==> config.mk <==
export PLATFORM = ihp-sg13g2
export DESIGN_NAME = hs_rx_fifo
export DESIGN_NICKNAME = d
export VERILOG_FILES = /design/src/rtl/hs_rx_fifo.sv
export SDC_FILE = /design/constraint.sdc
export NUM_CORES = 1
export LEC_CHECK = 0
export BUFFER_PORTS_ARGS = -buffer_cell sg13g2_buf_2
export CAP_MARGIN = 20
export CORE_MARGIN = 25
export CORE_UTILIZATION = 55
export DETAILED_ROUTE_END_ITERATION = 10
export PLACE_DENSITY = 0.78
export SLEW_MARGIN = 20
export SYNTH_ARGS = -nofsm -noshare
export SYNTH_HDL_FRONTEND = slang
export SYNTH_SLANG_ARGS = --single-unit
==> constraint.sdc <==
create_clock -name clk -period 2.2 [get_ports clk]
set_input_delay 0 -clock clk [delete_from_list [all_inputs] [get_ports clk]]
set_output_delay 0 -clock clk [all_outputs]
set_load 0.05 [all_outputs]
==> src/rtl/hs_rx_fifo.sv <==
// rtl/hs_rx_fifo.sv - first-word fall-through receive FIFO with registered ready/valid
//
// Optional feature macro: HS_RX_XFER_CNT_EN adds the xfer_cnt pop counter output.
//
// Parameters
//   DATA_W    payload width in bits (1..64)
//   DEPTH     number of entries, power of two (2..64)
// Ports
//   clk        single clock, rising edge
//   rst        asynchronous active-high reset
//   in_data    upstream payload
//   in_valid   upstream offers in_data
//   in_ready   FIFO can accept a word this cycle (registered decode)
//   out_data   head entry, zero whenever the FIFO is empty
//   out_valid  out_data holds a valid word
//   out_ready  downstream accepts out_data this cycle
//   count      number of words held
//   xfer_cnt   (HS_RX_XFER_CNT_EN only) wrapping count of pops

module hs_rx_fifo #(
    parameter int DATA_W = 16,
    parameter int DEPTH  = 4,
    localparam int CW    = $clog2(DEPTH + 1),
    localparam int PW    = $clog2(DEPTH)
) (
    input  logic              clk,
    input  logic              rst,
    input  logic [DATA_W-1:0] in_data,
    input  logic              in_valid,
    output logic              in_ready,
    output logic [DATA_W-1:0] out_data,
    output logic              out_valid,
    input  logic              out_ready,
    output logic [CW-1:0]     count
`ifdef HS_RX_XFER_CNT_EN
    ,
    output logic [15:0]       xfer_cnt
`endif
);

    localparam logic [CW-1:0] FULL_CNT = CW'(DEPTH);

    logic [DATA_W-1:0] mem_q [DEPTH];
    logic [PW-1:0]     wr_ptr_q, wr_ptr_d;
    logic [PW-1:0]     rd_ptr_q, rd_ptr_d;
    logic [CW-1:0]     count_q, count_d;
    logic              push;
    logic              pop;

    // Handshake flags come only from count_q, so a pop at the full boundary
    // cannot open in_ready in the same cycle.
    assign in_ready  = (count_q != FULL_CNT);
    assign out_valid = (count_q != '0);
    assign count     = count_q;

    assign push = in_valid && in_ready;
    assign pop  = out_valid && out_ready;

    // Storage is not reset; gating on out_valid keeps out_data at zero while
    // empty, which also hides any stale pre-reset contents.
    assign out_data = out_valid ? mem_q[rd_ptr_q] : '0;

    // Pointers are exactly PW bits wide, so +1 wraps DEPTH-1 -> 0 naturally.
    always_comb begin
        wr_ptr_d = wr_ptr_q;
        rd_ptr_d = rd_ptr_q;
        count_d  = count_q;
        if (push) begin
            wr_ptr_d = wr_ptr_q + 1'b1;
        end
        if (pop) begin
            rd_ptr_d = rd_ptr_q + 1'b1;
        end
        unique case ({push, pop})
            2'b10:   count_d = count_q + 1'b1;
            2'b01:   count_d = count_q - 1'b1;
            default: count_d = count_q;
        endcase
    end

    always_ff @(posedge clk or posedge rst) begin
        if (rst) begin
            wr_ptr_q <= '0;
            rd_ptr_q <= '0;
            count_q  <= '0;
        end else begin
            wr_ptr_q <= wr_ptr_d;
            rd_ptr_q <= rd_ptr_d;
            count_q  <= count_d;
        end
    end

    always_ff @(posedge clk) begin
        if (push) begin
            mem_q[wr_ptr_q] <= in_data;
        end
    end

`ifdef HS_RX_XFER_CNT_EN
    logic [15:0] xfer_cnt_q, xfer_cnt_d;

    always_comb begin
        xfer_cnt_d = xfer_cnt_q;
        if (pop) begin
            xfer_cnt_d = xfer_cnt_q + 16'd1;
        end
    end

    always_ff @(posedge clk or posedge rst) begin
        if (rst) begin
            xfer_cnt_q <= '0;
        end else begin
            xfer_cnt_q <= xfer_cnt_d;
        end
    end

    assign xfer_cnt = xfer_cnt_q;
`endif

endmodule

Yosys cells after proc, flatten, opt, wreduce, memory -nomap -nowiden. Memory sizes are Yosys's and may differ from the RTL's. Index checks and enable logic that the tools add are counted. Widths: inputs -> output; s select.

Register bits after elaboration: 7. Bits in writable memories: 64. Input port bits: 20. Output and inout port bits: 21. Word-level logic and storage cells: 19. Memories: 1.

Add/sub/neg operators: 4. Equal/unequal tests: 3. Multiplexer cells: 4. Reductions and logical operators: 4.

Memories: mem_q (words 4, width 16, read ports 1, clocked after Yosys merged registers in 0, write ports 1, line 43) `logic [DATA_W-1:0] mem_q [DEPTH];`.

Operator list (count): $mux 16 (1); $pmux 3 s2 (1); $add 2x1->2 const B (2); $add 3x1->3 const B (1); $ne 3x3->1 const B (1); $reduce_bool 3->1 (1); $sub 3x1->3 const B (1); $eq 2x1->1 const B (1); $eq 2x2->1 const B (1); $logic_and 1x1->1 (2); $mux 1 (2); $reduce_bool 2->1 (1).

Logic depth before layout (Yosys ltp). Gate-level depths: netlist of the first run.

Depth in word-level cells: 4. Depth in mapped cells: 7. Gate-level depth less buffers: 4.

Worst setup path after synthesis of the first run. Ideal clock, no wire load.

Path type: register to register. Start point: register count_q[0] (netlist: count[0]). End point: memory mem_q[0][10]. Setup time: 0.122 ns. Arrival time: 1.174 ns. Data required time: 2.078 ns. Path slack: 0.904 ns. Cell stages (with the launch flop): 8. Path buffers: 3. Clock period less this slack: 1.296 ns. Cell sequence: dfrbpq_1 buf_16 nor2_2 nand2_2 nand4_1 buf_4 buf_8 mux2_1.

Word-level cells in the longest chain between the ends: 4.

Ends and longest elaborated chain: from (decl) (line 46) `logic [CW-1:0] count_q, count_d;`; from (signal assigned) (line 89) `count_q <= count_d;`; $ne 3x3->1 (line 52) `assign in_ready = (count_q != FULL_CNT);`; net in_ready (line 30) `output logic in_ready,`; $logic_and 1x1->1 (line 56) `assign push = in_valid && in_ready;`; $mux 1 (line 94) `if (push) begin`; $mux 1 (implied by the code) (line 95) `mem_q[wr_ptr_q] <= in_data;`; to (decl) (line 43).

The timed path passes the listed nets, and every way through them passes these cells.

Worst setup path after layout of the first run.
Start point: register rd_ptr_q[0]. End point: output out_data[11].

Word-level cells in the longest chain between the ends: 2.

Ends and longest elaborated chain: from (decl) (line 45) `logic [PW-1:0] rd_ptr_q, rd_ptr_d;`; from (signal assigned) (line 88) `rd_ptr_q <= rd_ptr_d;`; $mem_v2 4x16; $mux 16 (line 61) `assign out_data = out_valid ? mem_q[rd_ptr_q] : '0;`; to (decl) (line 31) `output logic [DATA_W-1:0] out_data,`.

Every way passes these cells.

==> results of run 1 <==
## layout by cell type, fill, tap and decap left out
master         instances
nor3_2                 1
mux4_1                16
nand2_1                3
and4_2                 1
inv_1                 13
buf_2                 40
mux2_1                47
dlygate4sd3_1         17
xnor2_1                4
mux2_2                18
nor3_1                 2
a21o_1                 1
buf_8                 16
a21oi_1                3
nand2_2                1
nand4_1                1
and4_1                 3
tiehi                 64
nor2_1                 1
nor2b_1               19
a221oi_1               1
o21ai_1                2
nand2b_1               2
buf_4                  1
nand3_1                3
dfrbpq_1              71
nor2_2                 1
buf_1                 18
## cells in the mapped netlist (2+ instances only)
cell / n / area, sq um
dfrbpq_1: 71 / 3478
mux2_1: 47 / 852.8
nor2b_1: 19 / 172.4
mux2_2: 18 / 359.3
mux4_1: 16 / 609.6
buf_16: 5 / 226.8
buf_8: 5 / 117.9
inv_1: 4 / 21.77
xnor2_1: 4 / 58.06
a21oi_1: 3 / 27.22
and4_1: 3 / 43.55
buf_4: 3 / 43.55
nand2_1: 3 / 21.77
nand3_1: 3 / 27.22
buf_1: 2 / 14.52
buf_2: 2 / 18.14
nand2b_1: 2 / 18.14
nor3_1: 2 / 18.14
o21ai_1: 2 / 18.14
## power groups by stage
stage / clock network, uW / logic, uW / registers [uW]
detailed placement: 0 / 2270 / 2930
CTS: 930 / 2300 / 2910
global placement: 0 / 2250 / 2910
floorplan: 0 / 1970 / 2850
global route: 987 / 2430 / 2970
finish: 917 / 2250 / 2910
## flip-flops by register name (all words and copies together), names as in the netlist
register	cells
count	3
mem_q	64
rd_ptr_q	2
wr_ptr_q	2
## layout make-up
cell class,instances,share of cell area (%)
clock buffer,17,5.224
clock inverter,9,0.6530
inverter,4,0.2902
multi-input combinational,130,31.00
sequential,71,46.36
tie,64,6.191
timing repair buffer,75,10.28
## kinds of logic (layout without fill, tap and decap cells)
group / after synthesis / in the layout / synth area share (%)
simple gates: 38 / 38 / 5.976
buf+inv: 21 / 105 / 7.079
xor+xnor: 4 / 4 / 0.9283
mux: 81 / 81 / 29.13
other cells: 1 / 64 / 0.1160
flops: 71 / 71 / 55.61
compound gates: 7 / 7 / 1.160
## path summary, 6_finish.rpt
check	startpoint	endpoint	slack [ps]	cells after the start
setup / recovery	rd_ptr_q[0]	out_data[11]	570	4
hold / removal	rst	count[2]	20	2
setup reg to reg	count[0]	mem_q[0][1]	800	5
hold reg to reg	wr_ptr_q[1]	wr_ptr_q[1]	310	1
max in group asynchronous	rst	rd_ptr_q[1]	2150	2
min in group clk	in_valid	wr_ptr_q[0]	30	4
## per-stage QoR
stage | hold slack, ps | total power [uW] | cell area (sq um) | utilization, %
6_report | 23.01 | 6081 | 7503 | 69.30
5_1_grt | 25.17 | 6384 | 7503 | 69.30
4_1_cts | 23.57 | 6141 | 7503 | 69.30
3_5_place_dp | 215.6 | 5196 | 6784 | 62.66
3_3_place_gp | 216.3 | 5159 | 6784 | 62.66
2_1_floorplan | 129.1 | 4819 | 6711 | -
## layer usage
layer | track usage [%] | wire [microns] | vias to the layer above
Metal4 | 0 | 69 | 0
Metal3 | 9.273 | 4250 | 14
Metal1 | - | - | 1106
Metal2 | 14.61 | 5284 | 880
Metal5 | 0 | 0 | -
==> out/results.tsv, run 1 <==
stage	metric	value	unit
die	DIE AREA	24530	sq um
cells_and_area	Multi-input gate area	2326	sq um
power	Lkg Pwr	0.2662	uW
power	peak supply drop	0.006787	V
die	DIE WIDTH	156.6	microns
synth	Synth Register Bits	71	
worst_setup_path	type of origin of the critical path	register	
die	FP Rows	27	
synth	Top FF cell, synth	dfrbpq_1	
clocking	clk slew on worst S/H paths	30	ps
outcome	status	finished with violations	
power	clock network fraction of design power	15.1	%
worst_setup_path	CP Class	register to primary output	
global_route	vias in the first global route	2291	
cells_and_area	share of cells above drive strength 1	21.35	%
synth	register area share after synthesis	55.61	%
cells_and_area	Nets	383	
clocking	CTS resizes	0	
synth	synth warn	1	
routing	drt via density	5.405	
worst_setup_path	Worst EP arrival	1630	ps
cells_and_area	Post-Layout Cell Count	370	
cells_and_area	sequential cell area	3478	sq um
timing	fin. max-slew vios	0	
placed_design	Post-DP HPWL	7054	microns
global_route	first-pass GRT wire length	15390	microns
timing	RSZ-0062 raised after global routing	false	
clocking	clock buffer count from CTS	17	
routing	final WL	9604	microns
cells_and_area	Layout Area Growth over Synthesis	19.96	%
placed_design	Placed Cells	327	
clocking	H-tree levels	4	
worst_setup_path	Crit Path Max Fanout	7	
global_route	initial antenna violation count	0	
worst_setup_path	crit path cell chain	buf_1, mux4_1, nor2b_1, buf_2	
clocking	clock tree sinks	71	
outcome	failing checks	fanout limit	
min_path	worst min-delay path category	input port to async pin	
synth	Post-Syn Instances	223	
clocking	# hold bufs at CTS	17	
die	IO Pins	41	
timing	period utilization	74.02	%
placed_design	Place WS	784.5	ps
routing	WL per Instance	25.96	microns
timing	relative slew slack	77.36	%
power	switching fraction of total power	28.33	%
clocking	Root Driver	buf_4	
worst_setup_path	CP Data Required Time	2200	ps
clocking	later-pin clock latency in the skew report	330	ps
timing	Max Clock Freq	614.1	MHz
routing	drt drc	0	
timing	Worst Setup Slack, final	571.6	ps
die	Core Area	10830	sq um
global_route	largest net degree at the start of global routing	17	
routing	initial DRC count	148	
die	Tap Cells	0	
die	die height	156.6	microns
worst_setup_path	CP peak stage delay	360	ps
power	Psw	1722	uW
run	MaxCap Viol Count	0	
cells_and_area	# fillers	467	
timing	Setup Viol. Count Final	0	
power	Pint	4358	uW
synth	Yosys cell types	28	
cells_and_area	# diodes	0	
placed_design	Placer Congestion	0.4887	
timing	Layout Skew	4.168	ps
synth	Synth Cell Area	6254	sq um
timing	worst-margin pin slew	567.7	ps
timing	max-fanout violation count	1	
routing	First-pass DRT Iterations	4	
power	Power Dens Cells	810.5	nW/um^2
worst_setup_path	slowest CP cell	dfrbpq_1	
timing	Fin Setup TNS	0	ps
worst_setup_path	cell family with most CP delay	buffers and inverters	
routing	via count	2000	
global_route	grt ovf	0	
clocking	CTS tree	built	
die	Starting Density	57.77	%
routing	post-route ant nets	0	
clocking	clock buffer depth	2	
clocking	Post-CTS Setup Inserts	0	
power	part of the power in registers	47.8	%
timing	final hold vios	0	
placed_design	Port Buffers	40	
worst_setup_path	Setup crit end kind	primary output	
synth	Syn Area/Cell	28.05	sq um
worst_setup_path	Buf/Inv on CP	2	
power	Combinational Power Share	37.1	%
global_route	Global Route Usage Sum	5.823	%
timing	Period minus WS final	1628	ps
(Power assumes the default switching activity.)
==> run 2, diff against run 1 <==
Clock period 2.2 ns to 1.5 ns, I/O delays scaled along.
==> run 2 against run 1 <==
Clock power grew 46%; final area up 0.82%; highest routed layer unchanged; global-route usage hardly changed; worst setup slack worse by 400 ps; register-to-register slack got worse by 480 ps; non-clock buffer count increased by 1; the flow still finishes with violations (fanout limit); total power rose by 48%; cell count up 0.27%; die area is the same; sequential share of layout area is 0.35 points lower; sequential power grew 47%; critical path type unchanged.
==> out/results.tsv, run 2 (synthesized netlist as in run 1, its figures left out) <==
stage	metric	value	unit	change
worst_setup_path	Crit Path Max Fanout	8		+1
global_route	first-pass GRT wire length	15420	microns	+0.23%
timing	worst-margin pin slew	314.4	ps	-253.3 ps
clocking	CTS tree	built		
power	peak supply drop	0.007505	V	+11%
cells_and_area	Layout Area Growth over Synthesis	20.95	%	
timing	Layout Skew	7.153	ps	+2.985 ps
worst_setup_path	Setup crit end kind	primary output		
global_route	vias in the first global route	2325		+1.5%
placed_design	Port Buffers	40		unchanged
die	Core Area	10830	sq um	unchanged
run	MaxCap Viol Count	0		unchanged
outcome	failing checks	fanout limit		
routing	final WL	9634	microns	+0.31%
worst_setup_path	cell family with most CP delay	simple AND/OR/NAND/NOR gates		
cells_and_area	sequential cell area	3480	sq um	about the same
die	die height	156.6	microns	unchanged
placed_design	Place WS	319.7	ps	-464.8 ps
clocking	clk slew on worst S/H paths	30	ps	about the same
routing	drt drc	0		unchanged
timing	period utilization	88.23	%	
worst_setup_path	crit path cell chain	nor3_2, buf_1, nor2b_1, buf_2		
cells_and_area	# fillers	464		-0.64%
timing	hold slack	37.20	ps	+14.19 ps
routing	WL per Instance	25.97	microns	about the same
timing	Fin Setup TNS	0	ps	unchanged
cells_and_area	Largest Register	mem_q		
timing	relative slew slack	87.46	%	+10 points
routing	via count	2007		+0.35%
worst_setup_path	CP Class	register to primary output		
global_route	largest net degree at the start of global routing	17		unchanged
worst_setup_path	Worst EP arrival	1320	ps	-310 ps
timing	Setup Viol. Count Final	0		unchanged
worst_setup_path	CP Data Required Time	1500	ps	-700 ps
timing	Max Clock Freq	755.6	MHz	
clocking	clock buffer count from CTS	17		unchanged
cells_and_area	# diodes	0		unchanged
clocking	H-tree levels	4		unchanged
die	DIE AREA	24530	sq um	unchanged
placed_design	Placer Congestion	0.4900		+0.27%
clocking	Post-CTS Setup Inserts	0		unchanged
placed_design	Post-DP HPWL	7197	microns	+2.0%
global_route	grt ovf	0		unchanged
worst_setup_path	slowest CP cell	nor3_2		
routing	initial DRC count	98		-34%
clocking	later-pin clock latency in the skew report	340	ps	about the same
timing	max-fanout violation count	1		unchanged
routing	post-route ant nets	0		unchanged
clocking	clock buffer depth	2		unchanged
timing	Worst Setup Slack, final	176.6	ps	-395.0 ps
die	IO Pins	41		unchanged
timing	RSZ-0062 raised after global routing	false		
die	Starting Density	57.77	%	unchanged
cells_and_area	Largest register FFs	64		unchanged
die	DIE WIDTH	156.6	microns	unchanged
worst_setup_path	Buf/Inv on CP	2		unchanged
global_route	Global Route Usage Sum	5.803	%	-0.021 points
routing	First-pass DRT Iterations	4		unchanged
timing	final hold vios	0		unchanged
power	Power Dens Cells	1186	nW/um^2	+46%
timing	fin. max-slew vios	0		unchanged
cells_and_area	Multi-input gate area	2326	sq um	unchanged
die	Tap Cells	0		unchanged
outcome	status	finished with violations		
clocking	clock tree sinks	71		unchanged
worst_setup_path	CP peak stage delay	310	ps	-50 ps
cells_and_area	Nets	384		+0.26%
power	Lkg Pwr	0.2628	uW	-1.3%
worst_setup_path	type of origin of the critical path	register		
global_route	initial antenna violation count	0		unchanged
clocking	Root Driver	buf_4		
routing	drt via density	5.410		about the same
die	FP Rows	27		unchanged
cells_and_area	commonest non-fill, non-tap cell in the layout	dfrbpq_1		
min_path	worst min-delay path category	input port to register		
cells_and_area	Final Util	69.87	%	+0.57 points
cells_and_area	most frequent cells in the layout	dfrbpq_1 (70), tiehi (64), mux2_1 (47), buf_2 (46), nor2b_1 (19)		
cells_and_area	share of cells above drive strength 1	23.72	%	+2.4 points
timing	Period minus WS final	1323	ps	
-- run 2: changes by cell type in the layout (fill, tap and decap cells not counted), sizes merged --
cell and change:
dlygate4sd3 +1
-- run 2: layer usage --
| layer | global-route usage (%) | up-vias | wire length, microns |
|---|---|---|---|
| Metal5 | 0 | - | 0 |
| Metal4 | 0 | 0 | 38 |
| Metal3 | 9.157 | 14 | 4151 |
| Metal2 | 14.67 | 884 | 5444 |
| Metal1 | - | 1109 | - |
-- run 2: area by class of cell --
type                    count  share of cell area (%)
clock buffers              17                   5.181
clock inverters             9                  0.6476
repair buffers             76                   10.99
tie cells                  64                   6.141
multi-input cells         130                   30.75
inverters                   4                  0.2878
flip-flops and latches     71                   46.01
-- run 2: worst min-delay path: cells and delay by family --
kind	cells	cell delay [ps]
XOR/XNOR	1	60
AND/OR/NAND/NOR	1	60
buffers and inverters	2	210
-- run 2: power breakdown --
part           switching (uW)  total, uW  internal (uW)
Combinational            1620       3360           1740
Clock                     516       1340            821
Sequential                402       4280           3880
-- run 2: stage by stage --
step	power [uW]	cells	cell area (sq um)
4_1_cts	9056	371	7562
2_1_floorplan	7068	286	6711
6_report	8974	371	7564
3_3_place_gp	7627	327	6828
3_5_place_dp	7678	327	6828
5_1_grt	9422	371	7564
-- run 2: timing repair --
item                                    in CTS  in global routing
endpoints found under the hold margin       69                  0
hold buffers                                18                  0
endpoints found under the setup margin       0                  2
resized for setup                            0                  1
-- run 2: final timing paths --
path / from / end / slack (ps) / cells after the start
worst min-delay path: in_valid / wr_ptr_q[0] / 40 / 4
worst max-delay path: count[2] / out_data[15] / 180 / 4
worst min register to register: wr_ptr_q[1] / wr_ptr_q[1] / 310 / 1
min in group asynchronous: rst / rd_ptr_q[1] / 390 / 3
max in group asynchronous: rst / count[1] / 1080 / 3
worst max register to register: count[2] / mem_q[2][1] / 320 / 4
==> run 3, diff against run 2 <==
Settings changed: ABC_AREA from default to 1, CORE_UTILIZATION 55 to 52, PLACE_DENSITY 0.78 to 0.77.
Clock period 1.5 ns to 1.15 ns, I/O delays scaled along.
==> run 3 against run 2 <==
The run still ends with fanout limit unresolved; sequential power is 25% higher; area after synthesis grew 2.2%; synthesized cell count grew 79%; worst hold slack gained 10 ps; die area is 5.5% higher; sequential cell count unchanged; first-iteration DRC count rose by 130%.
==> out/results.tsv, run 3 <==
stage	metric	value	unit	change
clocking	Root Driver	buf_4		
global_route	vias in the first global route	3016		+30%
die	Tap Cells	0		unchanged
placed_design	Placer Congestion	0.4946		+0.94%
global_route	largest net degree at the start of global routing	17		unchanged
timing	period utilization	97.20	%	
timing	worst-margin pin slew	215.9	ps	-98.48 ps
worst_setup_path	RR Startpoint	count[1]		
min_path	worst min-delay path category	input port to async pin		
synth	Yosys top cell area share	54.43	%	-1.2 points
timing	Worst Setup Slack, final	32.25	ps	-144.3 ps
placed_design	dpl cell area	7120	sq um	+4.3%
routing	drt via density	5.285		-2.3%
global_route	grt ovf	0		unchanged
synth	Post-Syn Instances	399		+79%
cells_and_area	most frequent cells in the layout	o21ai_1 (81), nand2_1 (78), dfrbpq_1 (68), tiehi (64), inv_1 (49)		
worst_setup_path	Worst Setup SP	rd_ptr_q[0]		
outcome	status	finished with violations		
cells_and_area	# diodes	0		unchanged
timing	Period minus WS final	1118	ps	
synth	top area cells in the synthesized netlist	dfrbpq_1 (54%), o21ai_1 (11%), nand2_1 (9.1%)		
die	DIE AREA	25870	sq um	+5.5%
routing	drt drc	0		unchanged
die	DIE WIDTH	160.9	microns	+2.7%
placed_design	Port Buffers	40		unchanged
cells_and_area	commonest non-fill, non-tap cell in the layout	o21ai_1		
synth	Synth Register Bits	71		unchanged
global_route	Global Route Usage Sum	6.414	%	+0.61 points
routing	final WL	12250	microns	+27%
die	Core Area	11680	sq um	+7.9%
synth	Yosys cell types	20		-29%
die	Starting Density	54.69	%	-3.1 points
clocking	H-tree levels	4		unchanged
power	Power Dens Cells	1492	nW/um^2	+26%
cells_and_area	# fillers	508		+9.5%
timing	Fin Setup TNS	0	ps	unchanged
die	FP Rows	28		+3.7%
synth	Post-synth top cells	o21ai_1 (81), nand2_1 (80), dfrbpq_1 (71), inv_1 (41)		
routing	First-pass DRT Iterations	5		+1
timing	RSZ-0062 raised after global routing	true		
clocking	clock tree sinks	71		unchanged
timing	Max Clock Freq	894.7	MHz	
cells_and_area	Layout Area Growth over Synthesis	33.02	%	
worst_setup_path	slowest CP cell	dfrbpq_2		
clocking	later-pin clock latency in the skew report	330	ps	about the same
worst_setup_path	Worst EP arrival	1120	ps	-200 ps
synth	register area share after synthesis	54.43	%	-1.2 points
cells_and_area	Nets	588		+53%
die	IO Pins	41		unchanged
timing	max-fanout violation count	1		unchanged
run	MaxCap Viol Count	0		unchanged
die	die height	160.9	microns	+2.7%
worst_setup_path	CP Class	register to primary output		
worst_setup_path	type of origin of the critical path	register		
power	Lkg Pwr	0.2701	uW	+2.8%
clocking	clk slew on worst S/H paths	30	ps	about the same
cells_and_area	Post-Layout Cell Count	575		+55%
synth	Synth Cell Area	6390	sq um	+2.2%
cells_and_area	post-route cell area	8500	sq um	+12%
routing	initial DRC count	228		+130%
cells_and_area	Largest register FFs	64		unchanged
synth	synth warn	1		unchanged
routing	WL per Instance	21.30	microns	-18%
cells_and_area	share of cells above drive strength 1	20.35	%	-3.4 points
routing	post-route ant nets	0		unchanged
clocking	clock buffer count from CTS	17		unchanged
worst_setup_path	crit path cell chain	inv_4, buf_8, buf_2, nand2b_1, nand3_1, a21oi_2, buf_8		
placed_design	Place WS	32.04	ps	-287.7 ps
cells_and_area	Largest Register	mem_q		
timing	Setup Viol. Count Final	0		unchanged
synth	top-count cell post-synth	o21ai_1		
worst_setup_path	Setup crit end kind	primary output		
placed_design	Post-DP HPWL	8841	microns	+23%
worst_setup_path	Top cell by count, worst path	buf_8		
placed_design	Placed Cells	518		+58%
timing	final hold vios	0		unchanged
outcome	failing checks	fanout limit		
worst_setup_path	Crit Path Max Fanout	8		unchanged
synth	post-synth top area cell	dfrbpq_1		
worst_setup_path	CP peak stage delay	210	ps	-100 ps
synth	Syn Area/Cell	16.02	sq um	-43%
timing	fin. max-slew vios	0		unchanged
clocking	CTS tree	built		
global_route	first-pass GRT wire length	18930	microns	+23%
clocking	clock buffer depth	2		unchanged
power	peak supply drop	0.01910	V	+150%
global_route	initial antenna violation count	0		unchanged
routing	via count	3039		+51%
timing	Layout Skew	2.448	ps	-4.705 ps
worst_setup_path	CP Data Required Time	1150	ps	-350 ps
timing	relative slew slack	91.39	%	+3.9 points
synth	Top FF cell, synth	dfrbpq_1		
[run 3: critical path, delay by kind of cell (launching register included)]
kind / cells / cell delay [ps]
AO/OA/AOI/OAI: 1 / 90
buffers and inverters: 4 / 340
flip-flops: 1 / 210
AND/OR/NAND/NOR: 2 / 140
[run 3: cell type report]
type                            count  area, sq um  share of cell area, %
Sequential cell                    71         3484                  40.98
Multi-Input combinational cell    258         2337                  27.49
Timing Repair Buffer              114         1535                  18.06
Tie cell                           64        464.5                  5.464
Clock buffer                       17        391.9                  4.610
Inverter                           42        239.5                  2.818
Clock inverter                      9        48.99                 0.5763
[run 3: cells by family after synthesis]
logic type | synth area share [%]
buffers and inverters | 10.45
AND/OR/NAND/NOR | 17.60
other | 0.1136
XOR/XNOR | 1.136
AO/OA/AOI/OAI | 16.27
flip-flops | 54.43
[run 3: metal layers]
layer	track usage, %	wire length [microns]	vias up
Metal5	0	0	-
Metal4	0	313	0
Metal3	9.641	4908	67
Metal2	16.83	7024	1346
Metal1	-	-	1626
[run 3: worst paths after layout]
kind / endpoint / slack, ps / cells after the start
max reg2reg: mem_q[2][6] / 80 / 6
min: count[1] / 50 / 2
min reg2reg: mem_q[1][9] / 290 / 2
max in group asynchronous: rd_ptr_q[0] / 1080 / 2
min in group clk: mem_q[2][10] / 280 / 4
max: out_data[12] / 30 / 7
[run 3: what timing repair did]
item / in CTS / in global routing
cloned: 0 / 0
setup buffers: 5 / 9
pin swaps: 2 / 18
hold buffers: 18 / 0
setup endpoints to repair: 16 / 51
gates resized for setup: 45 / 53
endpoints found under the hold margin: 69 / 0
[run 3: power breakdown]
| part | switching, uW | internal, uW |
|---|---|---|
| combinational | 3060 | 2540 |
| sequential | 415 | 4930 |
| clock | 670 | 1070 |
[run 3: stage by stage]
step	utilization (%)	hold WS, ps	total power, uW
global route	72.75	38.74	13380
CTS	69.67	40.82	11910
detailed placement	60.93	242.6	9438
floorplan	-	145.9	8418
finish	72.75	47.42	12680
global placement	60.93	241.0	9303
